[config.mk]
export PLATFORM = ihp-sg13g2
export DESIGN_NAME = uart_tx_scheduler
export DESIGN_NICKNAME = d
export VERILOG_FILES = /design/src/rtl/uart_tx_scheduler.sv
export SDC_FILE = /design/constraint.sdc
export NUM_CORES = 1
export LEC_CHECK = 0
export BUFFER_PORTS_ARGS = -buffer_cell sg13g2_buf_2
export CAP_MARGIN = 20
export CORE_UTILIZATION = 58
export CTS_CLUSTER_DIAMETER = 40
export CTS_CLUSTER_SIZE = 6
export DETAILED_ROUTE_END_ITERATION = 12
export GPL_ROUTABILITY_DRIVEN = 0
export GPL_TIMING_DRIVEN = 0
export PLACE_DENSITY = 0.84
export SLEW_MARGIN = 20
export SYNTH_ARGS = -nofsm -noshare
export SYNTH_HDL_FRONTEND = slang
export SYNTH_SLANG_ARGS = --single-unit
[constraint.sdc]
create_clock -name clk -period 1.5 [get_ports clk]
set_input_delay 0.15 -clock clk [delete_from_list [all_inputs] [get_ports clk]]
set_output_delay 0.15 -clock clk [all_outputs]
set_load 0.01 [all_outputs]
[src/rtl/uart_tx_scheduler.sv]
// uart_tx_scheduler: transmit controller for the POV serial link.
// Sequences 8N1 UART frames (start, 8 data bits LSB-first, stop) onto tx and
// shares the line between two byte requesters with round-robin arbitration.
// Optional feature macro: UART_TX_PARITY_EN adds an even-parity bit after DATA.
module uart_tx_scheduler #(
  parameter int PERIOD = 5208,
  parameter int CNT_W  = 13
) (
  input  logic       clk,
  input  logic       Reset,
  input  logic [7:0] data0,
  input  logic       valid0,
  output logic       ready0,
  input  logic [7:0] data1,
  input  logic       valid1,
  output logic       ready1,
  output logic       tx,
  output logic       busy,
  output logic       grant_id
);

  typedef enum logic [2:0] {
    IDLE,
    START,
    DATA,
    PARITY,
    STOP
  } state_t;

  state_t           state, state_n;
  logic [CNT_W-1:0] cnt, cnt_n;
  logic [7:0]       shreg, shreg_n;
  logic [2:0]       bitidx, bitidx_n;
  logic             tx_n;
  logic             grant_n;
  logic             last_grant, last_n;
  logic             granted;
  logic             idle;
  logic             tick;
  logic [7:0]       sel_data;
`ifdef UART_TX_PARITY_EN
  logic             par, par_n;
`endif

  assign idle = (state == IDLE);
  assign busy = ~idle;
  assign tick = ~idle && (cnt == CNT_W'(PERIOD - 1));

  // Round-robin pick and ready generation; ready is suppressed while Reset is high
  always_comb begin
    granted = 1'b0;
    if (valid0 && valid1) begin
      granted = ~last_grant;
    end else if (valid1) begin
      granted = 1'b1;
    end
    sel_data = granted ? data1 : data0;
    ready0   = ~Reset && idle && valid0 && ~granted;
    ready1   = ~Reset && idle && valid1 && granted;
  end

  // Next-state, baud counter, shifter and next tx level for the frame sequencer
  always_comb begin
    state_n  = state;
    cnt_n    = tick ? '0 : cnt + CNT_W'(1);
    shreg_n  = shreg;
    bitidx_n = bitidx;
    tx_n     = tx;
    grant_n  = grant_id;
    last_n   = last_grant;
`ifdef UART_TX_PARITY_EN
    par_n    = par;
`endif
    case (state)
      IDLE: begin
        cnt_n    = '0;
        tx_n     = 1'b1;
        bitidx_n = 3'd0;
        if (ready0 || ready1) begin
          shreg_n = sel_data;
          grant_n = granted;
          last_n  = granted;
          state_n = START;
          tx_n    = 1'b0;
`ifdef UART_TX_PARITY_EN
          par_n   = ^sel_data;
`endif
        end
      end
      START: begin
        if (tick) begin
          state_n = DATA;
          tx_n    = shreg[0];
        end
      end
      DATA: begin
        if (tick) begin
          shreg_n = shreg >> 1;
          if (bitidx == 3'd7) begin
            bitidx_n = 3'd0;
`ifdef UART_TX_PARITY_EN
            state_n  = PARITY;
            tx_n     = par;
`else
            state_n  = STOP;
            tx_n     = 1'b1;
`endif
          end else begin
            bitidx_n = bitidx + 3'd1;
            tx_n     = shreg[1];
          end
        end
      end
`ifdef UART_TX_PARITY_EN
      PARITY: begin
        if (tick) begin
          state_n = STOP;
          tx_n    = 1'b1;
        end
      end
`endif
      STOP: begin
        if (tick) begin
          state_n = IDLE;
          tx_n    = 1'b1;
        end
      end
      default: begin
        state_n = IDLE;
        cnt_n   = '0;
        tx_n    = 1'b1;
      end
    endcase
  end

  // State register; Reset aborts any frame in progress at the next edge
  always_ff @(posedge clk) begin
    if (Reset) begin
      state      <= IDLE;
      cnt        <= '0;
      shreg      <= '0;
      bitidx     <= '0;
      tx         <= 1'b1;
      grant_id   <= 1'b0;
      last_grant <= 1'b1;
`ifdef UART_TX_PARITY_EN
      par        <= 1'b0;
`endif
    end else begin
      state      <= state_n;
      cnt        <= cnt_n;
      shreg      <= shreg_n;
      bitidx     <= bitidx_n;
      tx         <= tx_n;
      grant_id   <= grant_n;
      last_grant <= last_n;
`ifdef UART_TX_PARITY_EN
      par        <= par_n;
`endif
    end
  end

endmodule

==> results.json, run 1 <==
{
  "power_density_nw_per_um2": 437,
  "critPathMaxStageDelay_ns": 0.24,
  "worstPathRequired_ns": 1.60,
  "slew_viol_final": 0,
  "ys_seq_elements": 30,
  "cts_htree_levels": 3,
  "area_growth_pct": 20.7,
  "startpoint_type": "register",
  "design_area_um2": 3860,
  "final_hold_viol_count": 0,
  "num_rows": 19,
  "hp-class": "primary input to register",
  "wl_per_cell_um": 20.0,
  "taps": 0,
  "path_max_fanout": 8,
  "maxCapViolCount": 0,
  "drv_fanout": 0,
  "dpl.hpwl_um": 4330,
  "clk_pin_slew_worst_paths_ns": 0.04,
  "yosysTopAreaCell": "dfrbpq_1",
  "synth_ff_type": "dfrbpq_1",
  "syn_inst": 211,
  "fin_skew_ns": 0.00633,
  "pin_count": 25,
  "fmax_mhz": 729,
  "crit_family": "buffers and inverters",
  "synth_area_um2": 3200,
  "pre_cts_ws_ns": -0.143,
  "grt_overflow": 0,
  "synth_top_area_share": 0.459,
  "cp_num_buf_inv": 5,
  "tightestPinTransition_ns": 0.269,
  "fin_crit_ns": 1.37,
  "vias": 1653,
  "crit_chain": "or2_1, buf_2, nor2_2, buf_2, inv_2, nand3_1, nand3_1, buf_8, buf_2, nor2_1",
  "crit_top_cell": "buf_2",
  "dr.pass1.iters": 4,
  "peakVddDrop_mv": 6.77,
  "final_nets": 307,
  "cp_slowest_cell": "dfrbpq_1",
  "cts-root-buf": "buf_4",
  "die-area_um2": 11900,
  "track_usage": 0.0729,
  "first_iter_violations": 82,
  "cts.sinks": 30,
  "wirelength_um": 5750,
  "clock_latency_ns": 0.23,
  "yosysSeqAreaShare": 0.459,
  "postCtsHoldBufs": 0,
  "coreArea_um2": 5310,
  "ys_types": 29,
  "final_util": 0.728,
  "final_antenna_net_count": 0,
  "vias_per_cell": 5.76,
  "synth_most_common_cell": "dfrbpq_1",
  "grt_max_degree": 9,
  "syn_area_per_cell_um2": 15.2,
  "path_class": "register to register",
  "start_util": 0.603,
  "antenna_found_initial": 0,
  "drc": 0,
  "status": "completed",
  "synth_top_cells_by_area": "dfrbpq_1, nand3_1, o21ai_1",
  "cts_tree": "built",
  "critPathArrivalTime_ns": 1.47,
  "end_kind": "register",
  "cellLeakagePower_nw": 107,
  "finalSetupViolCount": 0,
  "die_w_um": 109,
  "rsz0062_at_grt": "no",
  "place_area_um2": 3680,
  "cts_buffers": 9,
  "relSlewSlack": 0.893,
  "die_y_um": 109,
  "fin_ws_ns": 0.128,
  "grt_pass1_vias": 1617,
  "ys_warn_count": 1,
  "post-route-period-util": 0.915,
  "io_buffers": 23,
  "final_layout_size_suffix_gt1_frac": 0.157,
  "clk_path_buf_depth": 2,
  "diodes": 0,
  "synth_common_cells": "dfrbpq_1, nor2_1, nand3_1",
  "grt_first_pass_wirelength_um": 9640
}
registers in the layout, summed over array words and instances (netlist names):
register    flops
bitidx          3
cnt            13
grant_id        1
last_grant      1
shreg           8
state           3
tx              1
worst paths after layout:
path                            startpoint  endpoint  slack [ns]  cells after the start
worst max register to register    state[0]    cnt[9]        0.13                     10
worst max-delay path              state[0]    cnt[9]        0.13                     10
worst min register to register    shreg[2]  shreg[2]        0.31                      2
worst min-delay path                 Reset  shreg[0]        0.14                      3
worst register-to-register path, delay by kind of cell (launching register included):
family	cells	stage delay, ns
flip-flops	1	0.24
AND/OR/NAND/NOR	5	0.47
buffers and inverters	5	0.53
where the power goes:
part / internal (mW) / switching (mW)
logic: 0.0651 / 0.0840
clock network: 0.223 / 0.194
registers: 1.11 / 0.0127
area by class of cell:
class                   instances  area, um2
clock buffers                   9        131
plain buffers                   9       85.3
flip-flops and latches         30       1470
fillers                       254       1440
tie cells                      30        218
clock inverters                 2       10.9
inverters                       8       45.4
repair buffers                 36        308
multi-input cells             163       1600
metrics by stage:
stage,power (mW),hold WS (ns),std cells,TNS [ns]
2_1_floorplan,1.23,0.283,240,0
3_3_place_gp,1.27,0.294,263,0
3_5_place_dp,1.28,0.297,271,-1.10
4_1_cts,1.69,0.125,284,0
5_1_grt,1.75,0.122,287,0
6_report,1.69,0.135,287,0
kinds of logic (layout without fill, tap and decap cells):
logic type	Yosys count	count (layout)	synth area share
AND/OR/NAND/NOR	106	106	0.300
AO/OA/AOI/OAI	40	40	0.117
flip-flops	30	30	0.459
buffers and inverters	17	64	0.0408
XOR/XNOR	14	14	0.0635
multiplexers	3	3	0.0170
other	1	30	0.00227
cell usage in the layout, fill, tap and decap left out, drive strengths merged:
master and n:
buf 54, dfrbpq 30, tiehi 30, nor2 25, nand3 21, o21ai 20, nand2 18, a21oi 17
nand4 14, inv 10, xnor2 8, nand2b 7, xor2 6, nor3 5, or2 4, and2 4
mux2 3, and4 2, nor2b 2, nor4 2, a22oi 2, or4 1, a21o 1, nand3b 1
metal layers:
layer,GRT usage,vias to the layer above,routed length (um)
Metal1,-,879,-
Metal2,0.201,707,3210
Metal3,0.104,61,2290
Metal4,0,6,206
Metal5,0,-,41
timing repair:
item                       in CTS  in global routing
setup buffers                   2                  3
cloned                          0                  0
pin swaps                       2                  2
gates resized for setup         1                  2
setup endpoints to repair       8                 16
No activity file was read; power rests on OpenSTA's default activity.
==> run 2: changes to the inputs <==
==> constraint.sdc (replaced) <==
create_clock -name clk -period 1.5 [get_ports clk]
set_input_delay 0.15 -clock clk [delete_from_list [all_inputs] [get_ports clk]]
set_output_delay 0.15 -clock clk [all_outputs]
set_load 0.1 [all_outputs]
==> results.json, run 2 (same netlist as run 1, synthesis figures left out) <==
{
  "dr.pass1.iters": 4,
  "fin_ws_ns": 0.0855,
  "reg_top3": "cnt: 13 flops, shreg: 8 flops",
  "final_cell_mix": "dfrbpq_1, tiehi, buf_2",
  "cts_buffers": 9,
  "final_cell_count_no_fill": 289,
  "wl_per_cell_um": 20.4,
  "final_layout_size_suffix_gt1_frac": 0.163,
  "power.internal_mw": 1.40,
  "cts_tree": "built",
  "drv_fanout": 0,
  "largest_reg_flops": 13,
  "place_area_um2": 3690,
  "num_rows": 19,
  "cellLeakagePower_nw": 104,
  "cts-root-buf": "buf_4",
  "final_hold_viol_count": 0,
  "vias_per_cell": 5.77,
  "cts.sinks": 30,
  "grt_util_metal3": 0.101,
  "grt_overflow": 0,
  "setup_tns_ns": 0,
  "critPathArrivalTime_ns": 1.52,
  "cp_slowest_cell": "dfrbpq_1",
  "startpoint": "state[0]",
  "die_y_um": 109,
  "worstPathRequired_ns": 1.60,
  "grt_first_pass_wirelength_um": 9530,
  "holdWs_ns": 0.145,
  "dp_cells": 271,
  "final_util": 0.738,
  "start_util": 0.603,
  "wirelength_um": 5910,
  "relSlewSlack": 0.891,
  "pin_count": 25,
  "die-area_um2": 11900,
  "power.switching_uw": 336,
  "path_class": "register to register",
  "die_w_um": 109,
  "fin_crit_ns": 1.41,
  "r2r_slack_ns": 0.09,
  "peakVddDrop_mv": 3.22,
  "cts_htree_levels": 3,
  "taps": 0,
  "grtUsagemetal2": 0.194,
  "path_max_fanout": 8,
  "vias": 1667,
  "post-route-period-util": 0.943,
  "first_iter_violations": 61,
  "globalRoute.busiestLayer": "Metal2",
  "track_usage": 0.0708,
  "regArea_um2": 1470,
  "clock_latency_ns": 0.22,
  "use_metal4": 0.00121,
  "finalSetupViolCount": 0,
  "drc": 0,
  "fin_skew_ns": 0.00803,
  "maxCapViolCount": 0,
  "coreArea_um2": 5310,
  "crit_path_end": "cnt[3]",
  "clk_pin_slew_worst_paths_ns": 0.04,
  "r2r-start": "state[0]",
  "postCtsHoldBufs": 0,
  "final_nets": 309,
  "fillers": 253,
  "antenna_found_initial": 0,
  "seqPwrFrac": 0.646,
  "multi_input_area_um2": 1600,
  "design_area_um2": 3920,
  "comb_power_share": 0.111,
  "rr_worst_depth": 10,
  "status": "completed",
  "power_density_nw_per_um2": 444,
  "startpoint_type": "register",
  "critPathMaxStageDelay_ns": 0.24,
  "crit_chain": "or2_1, buf_2, nor2_2, buf_4, inv_2, nand3_1, nand3_1, buf_8, buf_2, nor2_1",
  "swShare": 0.193,
  "tightestPinTransition_ns": 0.274,
  "grt_max_degree": 9,
  "area_growth_pct": 22.4,
  "dpl.hpwl_um": 4300,
  "p_clk_frac": 0.244,
  "io_buffers": 23,
  "power.total_mw": 1.74,
  "regMostFlops": "cnt",
  "hp-class": "primary input to register",
  "fmax_mhz": 707,
  "end_kind": "register",
  "grt_pass1_vias": 1626,
  "pre_cts_ws_ns": -0.153,
  "r2r-end": "cnt[3]",
  "diodes": 0,
  "slew_viol_final": 0,
  "clk_path_buf_depth": 2,
  "final_antenna_net_count": 0
}
[run 2: cell types whose count changed in the layout (fill, tap and decap cells not counted)]
cell / change
buf_2: -3
buf_1: +1
buf_8: +1
nor3_2: +1
buf_4: +3
nor3_1: -1
[run 2: critical path: cells and delay by family (launching register included)]
kind	cells	cell delay, ns
AND/OR/NAND/NOR	5	0.54
buffers and inverters	5	0.53
flip-flops	1	0.24
[run 2: worst min path at each step]
stage | cells past startpoint | slack [ns] | start | endpoint
6_report | 3 | 0.15 | Reset | shreg[0]
5_1_grt | 3 | 0.14 | Reset | shreg[0]
4_1_cts | 3 | 0.14 | Reset | shreg[0]
3_5_place_dp | 2 | 0.30 | shreg[7] | shreg[7]
3_3_place_gp | 2 | 0.29 | shreg[3] | shreg[3]
2_1_floorplan | 2 | 0.28 | shreg[2] | shreg[2]
[run 2: power groups by stage]
stage               logic, mW  clock network [mW]  registers [mW]
detailed placement      0.181                   0            1.14
floorplan               0.113                   0            1.15
CTS                     0.184               0.428            1.12
finish                  0.193               0.424            1.12
global placement        0.175                   0            1.13
global route            0.209               0.464            1.12
[run 2: area by class of cell]
type / count / area share
multi-input cells: 163 / 0.409
plain buffers: 9 / 0.0218
inverters: 8 / 0.0116
flip-flops and latches: 30 / 0.375
clock inverters: 2 / 0.00278
tie cells: 30 / 0.0556
repair buffers: 38 / 0.0907
clock buffers: 9 / 0.0333
[run 2: layer usage]
layer,wire length [um],vias up
Metal5,26,-
Metal4,249,2
Metal3,2340,60
Metal2,3300,723
Metal1,-,882
[run 2: repair_timing]
| action | CTS | global route |
|---|---|---|
| endpoints found under the hold margin | 0 | 0 |
| endpoints found under the setup margin | 10 | 13 |
| resized for setup | 2 | 5 |
| cloned | 0 | 0 |
| pin swaps | 3 | 2 |
| setup buffers | 3 | 4 |
